**src/rtl/rr_grant_encoder.sv**
```systemverilog
// Parametrised request arbiter (fixed priority or round robin) that presents the
// winner as a registered one-hot grant plus binary index with a valid/ack handshake.
module rr_grant_encoder #(
  parameter int N    = 8,
  parameter int W    = 3,
  parameter int MODE = 1
) (
  input  logic         clk,
  input  logic         rst_n,
  input  logic         en,
  input  logic [N-1:0] req,
  input  logic         ack,
  output logic [N-1:0] grant,
  output logic [W-1:0] grant_idx,
  output logic         valid,
  output logic [7:0]   busy_cnt
);

  typedef enum logic {IDLE, GRANT} state_t;

  state_t         state;
  logic [W-1:0]   ptr;
  logic [W-1:0]   next_ptr;
  logic [W-1:0]   base;
  logic [W-1:0]   win_idx;
  logic [W:0]     win_sum;
  logic [N-1:0]   req_rot;
  logic [N-1:0]   win_onehot;
  logic           win_found;

  if (W != $clog2(N) || N < 2 || N > 64) begin : g_param_err
    $error("rr_grant_encoder: N must be 2..64 and W must equal ceil(log2(N))");
  end

  // On an accepted grant the search already starts from the post-update pointer,
  // which is what makes back-to-back grants rotate without a bubble.
  assign next_ptr = (grant_idx == W'(N - 1)) ? '0 : grant_idx + 1'b1;
  assign base     = (MODE == 0) ? '0 : ((state == GRANT) ? next_ptr : ptr);
  assign req_rot  = N'({req, req} >> base);
  assign valid    = (state == GRANT);

  always_comb begin
    win_found  = 1'b0;
    win_sum    = '0;
    win_onehot = '0;
    for (int k = 0; k < N; k++) begin
      if (!win_found && req_rot[k]) begin
        win_found = 1'b1;
        win_sum   = {1'b0, base} + (W+1)'(k);
      end
    end
    if (win_sum >= (W+1)'(N)) win_sum = win_sum - (W+1)'(N);
    win_idx             = win_sum[W-1:0];
    win_onehot[win_idx] = 1'b1;
  end

  always_ff @(posedge clk or negedge rst_n) begin
    if (!rst_n) begin
      state     <= IDLE;
      grant     <= '0;
      grant_idx <= '0;
      busy_cnt  <= '0;
      ptr       <= '0;
    end else begin
      case (state)
        IDLE: begin
          if (en && win_found) begin
            state     <= GRANT;
            grant     <= win_onehot;
            grant_idx <= win_idx;
            busy_cnt  <= '0;
          end
        end
        GRANT: begin
          if (ack) begin
            busy_cnt <= '0;
            if (MODE != 0) ptr <= next_ptr;
            if (en && win_found) begin
              grant     <= win_onehot;
              grant_idx <= win_idx;
            end else begin
              state     <= IDLE;
              grant     <= '0;
              grant_idx <= '0;
            end
          end else if (busy_cnt != 8'hFF) begin
            busy_cnt <= busy_cnt + 8'd1;
          end
        end
        default: state <= IDLE;
      endcase
    end
  end

endmodule
```
**config.mk**
```make
export PLATFORM = ihp-sg13g2
export DESIGN_NAME = rr_grant_encoder
export DESIGN_NICKNAME = d
export VERILOG_FILES = /design/src/rtl/rr_grant_encoder.sv
export SDC_FILE = /design/constraint.sdc
export NUM_CORES = 1
export LEC_CHECK = 0
export BUFFER_PORTS_ARGS = -buffer_cell sg13g2_buf_2
export CORE_MARGIN = 25
export CORE_UTILIZATION = 40
export DETAILED_ROUTE_END_ITERATION = 8
export SETUP_SLACK_MARGIN = 0.4
export SYNTH_ARGS = -nofsm -noshare
export SYNTH_HDL_FRONTEND = slang
export SYNTH_SLANG_ARGS = --single-unit
```
**constraint.sdc**
```tcl
create_clock -name clk -period 3.3 [get_ports clk]
set_input_delay 0.99 -clock clk [delete_from_list [all_inputs] [get_ports clk]]
set_output_delay 0.99 -clock clk [all_outputs]
set_load 0.005 [all_outputs]
```
After elaboration in Yosys (flattened, before gate mapping)
Cells that the tools add are included.

operators by class
  muxes and demuxes = 36
  magnitude comparators = 3
  shift operators = 1
  bitwise logic cells = 1
  eq/ne operators = 5
  add/subtract/negate cells = 10
  reductions and logical operators = 19

operator list
  kind                                                                           number
  8-bit two-way mux                                                              6
  8-bit case mux with 2 select lines                                             2
  4-bit two-way mux                                                              7
  3-bit two-way mux                                                              7
  3-bit by 3-bit adder with 4-bit output (second input constant)                 4
  16-bit by 3-bit right shift with 8-bit output                                  1
  1-bit two-way mux                                                              11
  1-bit logical AND                                                              9
  3-bit by 2-bit adder with 4-bit output (second input constant)                 2
  8-bit by 1-bit adder with 8-bit output (second input constant)                 1
  8-bit != test (second input constant)                                          1
  1-bit zero test                                                                7
  3-bit case mux with 2 select lines                                             1
  2-bit AND reduction                                                            3
  3-bit by 1-bit adder with 4-bit output (second input constant)                 1
  4-bit >= comparator (second input constant)                                    1
  3-bit by 4-bit less-than comparator with 1-bit output (second input constant)  1
  2-bit != test (second input constant)                                          2
  3-bit by 1-bit adder with 3-bit output (second input constant)                 1
  1-bit demux with 3-bit select                                                  1
  3-bit equality test (second input constant)                                    1
  3-bit by 1-bit >= comparator with 1-bit output (second input constant)         1
  3-bit by 2-bit != test with 1-bit output (second input constant)               1
  3-bit by 1-bit subtractor with 3-bit output (second input constant)            1
  2 further kinds                                                                2

word-level totals
  word-level logic and storage cells = 80
  input bits = 12
  output and inout port bits = 20
  bits in registers = 23

Logic depth before layout (Yosys ltp)
Gate-level depths: netlist of the first run.

  word-level depth = 35
  gate-level depth with buffers = 13
  gate-level depth less buffers = 10

Worst setup path after synthesis of the first run
No wires, ideal clock.

  path type = input to register
  start point = input req[5]
  end point = register grant[5]
  library setup time = 0.117 ns
  stages = 10
  required time = 3.183 ns
  path buffers = 0
  arrival = 2.258 ns
  setup slack = 0.925 ns
  cell sequence = inv_1 -> nor3_1 -> a21o_1 -> mux4_1 -> nand3_1 -> and3_1 -> o21ai_1 -> and4_2 -> nor2b_2 -> a21o_1

on the way
  longest elaborated chain between the ends = 32
  elaborated cells between the ends (all ways) = 46
  classes of those cells = add/sub: 1; order compare: 3; eq/ne: 1; shift: 1; mux: 23; reduce/logical: 17

ends and longest elaborated chain
  item                                                                                                                                           line  source
  from (decl)                                                                                                                                    11    input logic [N-1:0] req,
  16-bit by 3-bit right shift with 8-bit output *                                                                                                39    assign req_rot = N'({req, req} >> base);
  1-bit two-way mux                                                                                                                              47    if (!win_found && req_rot[k]) begin
  1-bit zero test                                                                                                                                47
  1-bit logical AND                                                                                                                              47
  1-bit two-way mux                                                                                                                              47
  1-bit zero test                                                                                                                                47
  1-bit logical AND                                                                                                                              47
  1-bit two-way mux                                                                                                                              47
  (+16 left out)                                                                                                                                 -
  3-bit two-way mux                                                                                                                              52    if (win_sum >= (W+1)'(N)) win_sum = win_sum - (W+1)'(N);
  3-bit by 4-bit less-than comparator with 1-bit output (implied by the code) or 3-bit by 1-bit >= comparator with 1-bit output (tied branches)  54    win_onehot[win_idx] = 1'b1;
  1-bit logical AND (implied by the code)                                                                                                        54
  1-bit two-way mux (implied by the code)                                                                                                        54
  1-bit demux with 3-bit select                                                                                                                  54
  8-bit two-way mux                                                                                                                              78    if (en && win_found) begin
  8-bit two-way mux                                                                                                                              75    if (ack) begin
  8-bit case mux with 2 select lines                                                                                                             65    case (state)
  to (signal assigned)                                                                                                                           69    grant <= win_onehot;
  to (signal assigned)                                                                                                                           79    grant <= win_onehot;
  to (decl)                                                                                                                                      13    output logic [N-1:0] grant,

Mark *: on every way between the ends. The rest lies on a longest branch, timed or not. The select of a mux whose other input is x is not followed.
A chain may end at the register's enable or synchronous reset.

Final worst setup path of the first run
  start point = input req[6]
  end point = register grant[4]

Same word-level chain as after synthesis.

==> results of run 1 <==
[cell type report]
type | count | area (um^2) | share of cell area, %
multi-input cells | 219 | 2451 | 58.87
clock inverters | 1 | 5.443 | 0.1307
inverters | 12 | 65.32 | 1.569
clock buffers | 5 | 72.58 | 1.743
flip-flops and latches | 23 | 1127 | 27.06
repair buffers | 53 | 442.7 | 10.63
[sequential cells by signal, summed over array words and instances (netlist names)]
signal,count
busy_cnt,8
grant,8
grant_idx,3
ptr,3
valid,1
[worst paths after layout]
kind                       startpoint          end
hold reg to reg              grant[3]     grant[3]
setup / recovery               req[6]     grant[4]
max in group asynchronous       rst_n     grant[0]
hold / removal               grant[3]     grant[3]
setup reg to reg                valid     grant[4]
min in group asynchronous       rst_n  busy_cnt[4]
[critical path: stages]
cell      delay, ns
buf_2          0.06
buf_1          0.13
and3_1         0.13
a21o_1         0.15
mux4_1         0.27
nor4_2         0.18
nand3_1        0.20
o21ai_1        0.16
a21oi_1        0.07
nand2b_2       0.05
buf_1          0.15
a21o_1         0.14
[power breakdown]
| part | internal [mW] | switching [mW] |
|---|---|---|
| sequential | 0.477 | 0.0372 |
| clock | 0.0568 | 0.0603 |
| combinational | 0.397 | 0.472 |
| total | 0.931 | 0.569 |
[stage by stage]
stage | instance area, um^2 | power (mW) | setup slack [ns] | std cells
floorplan | 3914 | 1.244 | 0.9254 | 268
global placement | 4086 | 1.381 | 0.4911 | 307
detailed placement | 4086 | 1.380 | 0.4986 | 307
CTS | 4164 | 1.498 | 0.6984 | 313
global route | 4164 | 1.606 | 0.5341 | 313
finish | 4164 | 1.501 | 0.6937 | 313
[layout by cell type, fill, tap and decap left out, drive strengths merged]
cell type,instances
a21o,21
a21oi,25
a221oi,4
a22oi,8
and2,11
and3,4
and4,1
buf,58
dfrbpq,23
inv,13
mux2,3
mux4,9
nand2,19
nand2b,10
nand3,9
nand3b,2
nand4,3
nor2,18
nor2b,10
nor3,18
nor4,2
o21ai,35
or2,4
xnor2,2
xor2,1
[cell usage after synthesis, drive strengths merged (3+ instances only)]
| cell | number |
|---|---|
| inv | 12 |
| and3 | 4 |
| mux4 | 9 |
| mux2 | 3 |
| or2 | 4 |
| nor2b | 10 |
| a22oi | 8 |
| nand2b | 10 |
| a221oi | 4 |
| and2 | 11 |
| nand3 | 9 |
| buf | 14 |
| o21ai | 35 |
| nand2 | 19 |
| dfrbpq | 23 |
| a21o | 21 |
| nand4 | 3 |
| nor3 | 18 |
| nor2 | 18 |
| a21oi | 25 |
[per-layer routing]
metal / global-route usage (%) / part of all wire [%] / vias up
Metal1: - / - / 1088
Metal2: 12.82 / 54 / 974
Metal5: 0 / 0 / -
Metal4: 0.08352 / 3.6 / 0
Metal3: 7.761 / 43 / 51
[logic make-up after synthesis]
logic type                count (synthesis)  share of synthesized area, %
and+or+nand+nor                         111                         26.38
muxes                                    12                         10.25
buffers and inverters                    26                         8.577
DFF                                      23                         28.79
xor gates and xnor gates                  3                         1.113
AOI/OAI and AO/OA                        93                         24.89
==> impl_metrics.json, run 1 <==
{
  "leakage_nw": 336.1,
  "insertion_delay_ns": 0.19,
  "die_height_um": 148.9,
  "synth_warnings": 1,
  "drc": 0,
  "synth_largest_area_cell": "dfrbpq_1",
  "synth_nets": 280,
  "grt_start_max_net_pins": 9,
  "relSlewSlack_pct": 85.93,
  "end_kind": "flip-flop",
  "die_w_um": 148.9,
  "route.metal4.wl_um": 297,
  "yosys-top-cells-area": "dfrbpq_1 29%, mux4_1 8.8%, o21ai_1 8.1%",
  "grt_pass1_wl_um": 13000,
  "worstMarginPinSlew_ns": 0.3527,
  "worst_setup_path_start_kind": "primary input",
  "hold_ws_ns": 0.2842,
  "clk_pin_slew_ns": 0.05,
  "num_rows": 25,
  "outcome": "finished clean",
  "worstSetupPathType": "primary input to flip-flop",
  "timing.final.crit_share_pct": 78.98,
  "synth_cell_type_count": 37,
  "cts-root-buf": "buf_4",
  "path_max_fanout": 8,
  "cts.sinks": 23,
  "syn_area_per_cell_um2": 14.60,
  "setup_viol": 0,
  "port_buffers": 31,
  "core-area_um2": 9299,
  "fin_crit_ns": 2.606,
  "fmax_mhz": 383.7,
  "wl_um": 8148,
  "antenna_left": 0,
  "synth_top_area_share_pct": 28.79,
  "reg2reg_slack_ns": 0.78,
  "clock_skew_ns": 0.004453,
  "vias": 2113,
  "cp.arrival_ns": 2.68,
  "min-delay-path-class": "flip-flop to flip-flop",
  "final_util_pct": 44.78,
  "htreeDepth": 2,
  "powerDensity_nw_per_um2": 360.4,
  "slew_viol_final": 0,
  "drv_fanout": 0,
  "syn_inst": 268,
  "nets": 326,
  "synthFlopType": "dfrbpq_1",
  "first_global_vias": 2085,
  "diodes": 0,
  "worstRegToRegCells": 14,
  "rsz0062_at_grt": "false",
  "num_io_pins": 32,
  "cts_hold_buf": 0,
  "wl_metal2_um": 4369,
  "wl_per_cell_um": 26.03,
  "drv_cap": 0,
  "fin_tns_setup_ns": 0,
  "cts_setup_buffers": 0,
  "hpwl_um": 6531,
  "die_area_um2": 22180,
  "cts_max_path_buffers": 2,
  "irDropWorstVdd_uv": 2000,
  "synthesis.area_um2": 3914,
  "avgViaCountPerCell": 6.751,
  "start_util_pct": 42.09,
  "holdPathStages": 2,
  "gr-usage-all-layers_pct": 5.019,
  "overflow": 0,
  "tritoncts": "done",
  "ys_ff_latch": 23,
  "drive_gt1_share_pct": 17.57,
  "wl_metal3_um": 3480,
  "first_pass_iters": 4,
  "final_hold_viol_count": 0,
  "drt-initial-drc-count": 159,
  "crit_required_ns": 3.38,
  "area_delta_synth_final_pct": 6.398,
  "gp_congestion": 0.5055,
  "taps": 0,
  "cts_buffers": 5,
  "antenna_found_initial": 0,
  "nFillCells": 599,
  "seq_area_frac_synth_pct": 28.79,
  "cts_resized": 0
}
No activity file was read; power rests on OpenSTA's default activity.
==> inputs of run 2 (changes only) <==
- clock period: 3.3 -> 2.2 ns (I/O delays scaled with it)
==> run 2 against run 1 <==
Net effect:
- sequential cell count is the same
- first-iteration DRC count grew 43%
- routed wire length grew 24%
- hold slack gained 0.0044 ns
- critical endpoint is now grant[3]
- non-clock buffer count grew 81
==> impl_metrics.json, run 2 (same netlist as run 1, synthesis figures left out) <==
{
  "wl_um": 10100,
  "reg2reg_slack_ns": 0.27,
  "drive_gt1_share_pct": 30.96,
  "min-delay-path-class": "flip-flop to flip-flop",
  "wl_per_cell_um": 25.64,
  "worst_setup_path_start_kind": "primary input",
  "insertion_delay_ns": 0.19,
  "holdPathStages": 2,
  "timing.final.crit_share_pct": 89.56,
  "port_buffers": 31,
  "first_pass_iters": 4,
  "fin_tns_setup_ns": 0,
  "worstSetupPathType": "primary input to flip-flop",
  "taps": 0,
  "cts_buffers": 5,
  "cp.arrival_ns": 2.03,
  "grt_start_max_net_pins": 9,
  "num_rows": 25,
  "multi_input_area_um2": 2564,
  "cts.sinks": 23,
  "regArea_um2": 1132,
  "gp_congestion": 0.5238,
  "crit_required_ns": 2.26,
  "leakage_nw": 289.5,
  "cts_max_path_buffers": 2,
  "nFillCells": 487,
  "path_max_fanout": 7,
  "clock_skew_ns": 0.004228,
  "diodes": 0,
  "drv_cap": 0,
  "metal2_usage_pct": 16.04,
  "end_kind": "flip-flop",
  "worstMarginPinSlew_ns": 0.2279,
  "vias": 2584,
  "hold_ws_ns": 0.2885,
  "r2r_end": "grant[3]",
  "worstRegToRegCells": 12,
  "htreeDepth": 2,
  "die_area_um2": 22180,
  "layout_commonest_cell": "buf_1",
  "cts-root-buf": "buf_4",
  "overflow": 0,
  "first_global_vias": 2492,
  "gr-usage-all-layers_pct": 6.149,
  "fmax_mhz": 507.5,
  "top_usage_layer": "Metal2",
  "avgViaCountPerCell": 6.558,
  "die_w_um": 148.9,
  "antenna_left": 0,
  "timing.hold.worst_endpoint": "grant[1]",
  "drv_fanout": 0,
  "nets": 407,
  "layout_common_cells": "62 x buf_1, 47 x buf_2, 35 x o21ai_1",
  "antenna_found_initial": 0,
  "setup_viol": 0,
  "core-area_um2": 9299,
  "worst_r2r_startpoint": "grant_idx[0]",
  "use_metal4_pct": 0.4803,
  "min-delay-start": "grant[1]",
  "drt-initial-drc-count": 228,
  "powerDensity_nw_per_um2": 508.2,
  "final_hold_viol_count": 0,
  "area_delta_synth_final_pct": 36.90,
  "cts_hold_buf": 0,
  "start_util_pct": 42.09,
  "outcome": "finished clean",
  "final_util_pct": 57.62,
  "irDropWorstVdd_uv": 6054,
  "slew_viol_final": 0,
  "tritoncts": "done",
  "die_height_um": 148.9,
  "largestRegisters": "busy_cnt x8, grant x8",
  "rsz0062_at_grt": "true",
  "grt_pass1_wl_um": 15930,
  "num_io_pins": 32,
  "metal3_usage_pct": 8.964,
  "clk_pin_slew_ns": 0.04,
  "hpwl_um": 7010,
  "relSlewSlack_pct": 90.91,
  "drc": 0,
  "fin_crit_ns": 1.970
}
## run 2: where the power goes
group          switching [mW]  internal, mW  total (mW)
sequential             0.0528         0.718       0.771
clock                  0.0912        0.0852       0.177
combinational           0.872         0.903        1.78
## run 2: area by class of cell
class / instances / share of cell area (%)
timing repair buffer: 134 / 27.90
clock buffer: 5 / 1.355
clock inverter: 1 / 0.1016
sequential: 23 / 21.13
inverter: 12 / 1.659
multi-input combinational: 219 / 47.85
## run 2: worst max path at each step
stage	slack [ns]	to	depth (start not counted)	startpoint
4_1_cts	0.28	grant[2]	11	req[2]
3_3_place_gp	0.01	grant[7]	11	req[4]
2_1_floorplan	0.21	grant[5]	11	req[3]
3_5_place_dp	0.01	grant[2]	12	req[6]
5_1_grt	0.15	grant[4]	14	valid
6_report	0.23	grant[3]	11	req[2]
## run 2: what timing repair did
item / 4_1_cts / 5_1_grt
pin swaps: 30 / 14
gates resized for setup: 52 / 23
endpoints found under the hold margin: 0 / 0
cloned: 0 / 0
setup buffers: 35 / 12
endpoints found under the setup margin: 19 / 19
## run 2: worst max-delay path, cell delays in order
cell and delay (ns):
buf_16 0.06, and3_1 0.09, a21o_1 0.14, mux4_1 0.25
nor4_2 0.23, nand3_1 0.17, nand3_1 0.07, a21o_2 0.14
buf_1 0.09, nand2_1 0.05, o21ai_1 0.08
## run 2: per-stage QoR
| step | setup WS, ns | total power [mW] | area [um^2] | cells |
|---|---|---|---|---|
| 3_5_place_dp | 0.01462 | 2.224 | 4429 | 341 |
| 3_3_place_gp | 0.01060 | 2.220 | 4429 | 341 |
| 6_report | 0.2296 | 2.723 | 5358 | 394 |
| 5_1_grt | 0.1478 | 2.894 | 5358 | 394 |
| 4_1_cts | 0.2794 | 2.593 | 5162 | 382 |
| 2_1_floorplan | 0.2125 | 1.877 | 3990 | 268 |
## run 2: layer usage
metal   vias up  wire (um)
Metal5        -          9
Metal4        6        854
Metal3      157       4063
Metal2     1170       5177
Metal1     1251          -
==> inputs of run 3 (changes only) <==
- ABC_AREA: unset -> 1
==> run 3 against run 2 <==
Net effect:
- die area down 6.1%
- clock skew hardly changed
- power shrank 9.6%
- critical endpoint is now grant[7]
==> impl_metrics.json, run 3 <==
{
  "cts_max_path_buffers": 2,
  "layout_commonest_cell": "nand2_1",
  "final_hold_viol_count": 0,
  "insertion_delay_ns": 0.19,
  "drc": 0,
  "start_util_pct": 41.88,
  "setup_viol": 0,
  "num_io_pins": 32,
  "antenna_left": 0,
  "gr-usage-all-layers_pct": 5.062,
  "place_ws_ns": -0.01650,
  "synth_nets": 325,
  "leakage_nw": 260.0,
  "report.power.total_mw": 2.463,
  "wl_um": 7887,
  "area_delta_synth_final_pct": 32.40,
  "syn_area_per_cell_um2": 11.36,
  "port_buffers": 31,
  "crit_required_ns": 2.27,
  "slowest_stage": "nand3_1",
  "cts_buffers": 5,
  "die_area_um2": 20820,
  "synthesis.area_um2": 3556,
  "synth.most_common_cell": "nand2_1",
  "overflow": 0,
  "fmax_mhz": 486.4,
  "path_delay_family": "simple AND/OR/NAND/NOR gates",
  "die_w_um": 144.3,
  "crit_chain": "buf_8 -> inv_2 -> nand3_1 -> nand2_2 -> nand2_2 -> nand2_2 -> nor2_2 -> nor2_2 -> nand3_1 -> nor3_2 -> nand4_1 -> buf_2 -> nand2_2 -> nor2b_2 -> nor3_2 -> nand2_1 -> nand2_1",
  "avgViaCountPerCell": 5.370,
  "clk_pin_slew_ns": 0.04,
  "syn_inst": 313,
  "first_pass_iters": 4,
  "synth_cell_type_count": 23,
  "slowest_delay_ns": 0.17,
  "yosys-top-cells-area": "dfrbpq_1 32%, nand2_1 25%, nand3_1 7.7%",
  "synth_xor_area_share_pct": 2.449,
  "powerDensity_nw_per_um2": 523.1,
  "rsz0062_at_grt": "true",
  "diodes": 0,
  "hpwl_um": 5804,
  "core-area_um2": 8491,
  "worstSetupPathType": "primary input to flip-flop",
  "synth_comb_area_leader": "simple AND/OR/NAND/NOR gates",
  "reg2reg_slack_ns": 0.18,
  "synthFlopType": "dfrbpq_1",
  "antenna_found_initial": 0,
  "outcome": "finished clean",
  "dpl_cell_area_um2": 4004,
  "final_util_pct": 55.45,
  "num_rows": 24,
  "crit_top_cell": "nand2_2",
  "timing.final.crit_share_pct": 93.46,
  "drv_fanout": 0,
  "dp_cells": 370,
  "irDropWorstVdd_uv": 5284,
  "worst_setup_path_start_kind": "primary input",
  "die_height_um": 144.3,
  "largestRegisters": "busy_cnt x8, grant x8",
  "clock_skew_ns": 0.003759,
  "regArea_um2": 1132,
  "end_kind": "flip-flop",
  "seq_area_frac_synth_pct": 31.68,
  "synth_compound_area_share_pct": 7.143,
  "gp_congestion": 0.4624,
  "layout_common_cells": "93 x nand2_1, 51 x buf_1, 46 x nand2_2",
  "cts.sinks": 23,
  "tritoncts": "done",
  "relSlewSlack_pct": 91.19,
  "ys_ff_latch": 23,
  "crit_buf_inv": 3,
  "synth_largest_area_cell": "dfrbpq_1",
  "nets": 429,
  "htreeDepth": 2,
  "muxShareOfSynthArea_pct": 0,
  "grt_start_max_net_pins": 9,
  "taps": 0,
  "nFillCells": 527,
  "slew_viol_final": 0,
  "fin_crit_ns": 2.056,
  "drt-initial-drc-count": 90,
  "synth_warnings": 1,
  "synthTopCellsByCount": "121 x nand2_1, 30 x inv_1, 30 x nand3_1, 26 x nor2_1, 23 x dfrbpq_1",
  "drv_cap": 0,
  "worstMarginPinSlew_ns": 0.2208,
  "multi_input_area_um2": 2277,
  "drive_gt1_share_pct": 31.49,
  "grt_pass1_wl_um": 12720,
  "min-delay-path-class": "flip-flop to flip-flop",
  "synthSimpleGateAreaFrac_pct": 50.41,
  "path_max_fanout": 5,
  "cp.arrival_ns": 2.13,
  "wl_per_cell_um": 18.96,
  "fin_area_um2": 4708,
  "cts-root-buf": "buf_4",
  "first_global_vias": 2209,
  "worst_slack_ns": 0.1439,
  "cts_hold_buf": 0,
  "stdcell_count": 416,
  "synth_top_area_share_pct": 31.68,
  "vias": 2234
}
==> run 3: timing repair <==
| action | 4_1_cts | 5_1_grt |
|---|---|---|
| gates resized for setup | 49 | 20 |
| setup endpoints to repair | 19 | 20 |
| pin swaps | 20 | 16 |
| setup buffers | 37 | 3 |
==> run 3: stage by stage <==
step	hold slack (ns)	setup TNS (ns)
3_5_place_dp	0.2844	-0.01650
4_1_cts	0.2993	0
5_1_grt	0.3188	0
3_3_place_gp	0.2837	0
6_report	0.2993	0
2_1_floorplan	0.2783	0
==> run 3: worst register-to-register path, delay by kind of cell (launching register included) <==
family,cells,stage delay [ns]
buffers and inverters,4,0.45
AND/OR/NAND/NOR,13,1.21
flip-flops,1,0.26
==> run 3: layer usage <==
| metal | part of all wire, % | wire [um] | track usage, % |
|---|---|---|---|
| Metal5 | 0 | 0 | 0 |
| Metal4 | 2.9 | 225 | 0 |
| Metal3 | 43 | 3369 | 8.018 |
| Metal2 | 54 | 4291 | 12.76 |
==> run 3: logic make-up after synthesis <==
kind of cell	after synthesis
and+or+nand+nor	219
AOI/OAI and AO/OA	28
buffers and inverters	37
xor gates and xnor gates	6
DFF	23
==> run 3: layout make-up <==
cell class / instances / area share, %
Clock buffer: 5 / 1.541
Clock inverter: 1 / 0.1156
Inverter: 31 / 4.817
Multi-Input combinational cell: 253 / 48.36
Sequential cell: 23 / 24.05
Timing Repair Buffer: 103 / 21.12
==> run 3: report_power, final <==
part           switching (mW)  internal, mW  total, mW
clock network          0.0890        0.0851      0.174
logic                   0.869         0.650       1.52
registers              0.0577         0.712      0.769
total                    1.02          1.45       2.46
==> run 3: path summary, 6_finish.rpt <==
kind                       startpoint      endpoint  cells past startpoint
max                            req[2]      grant[7]                     17
min                          grant[3]      grant[3]                      2
max reg2reg                     valid      grant[7]                     17
min reg2reg                  grant[3]      grant[3]                      2
max in group asynchronous       rst_n  grant_idx[0]                      2
min in group asynchronous       rst_n      grant[7]                      1
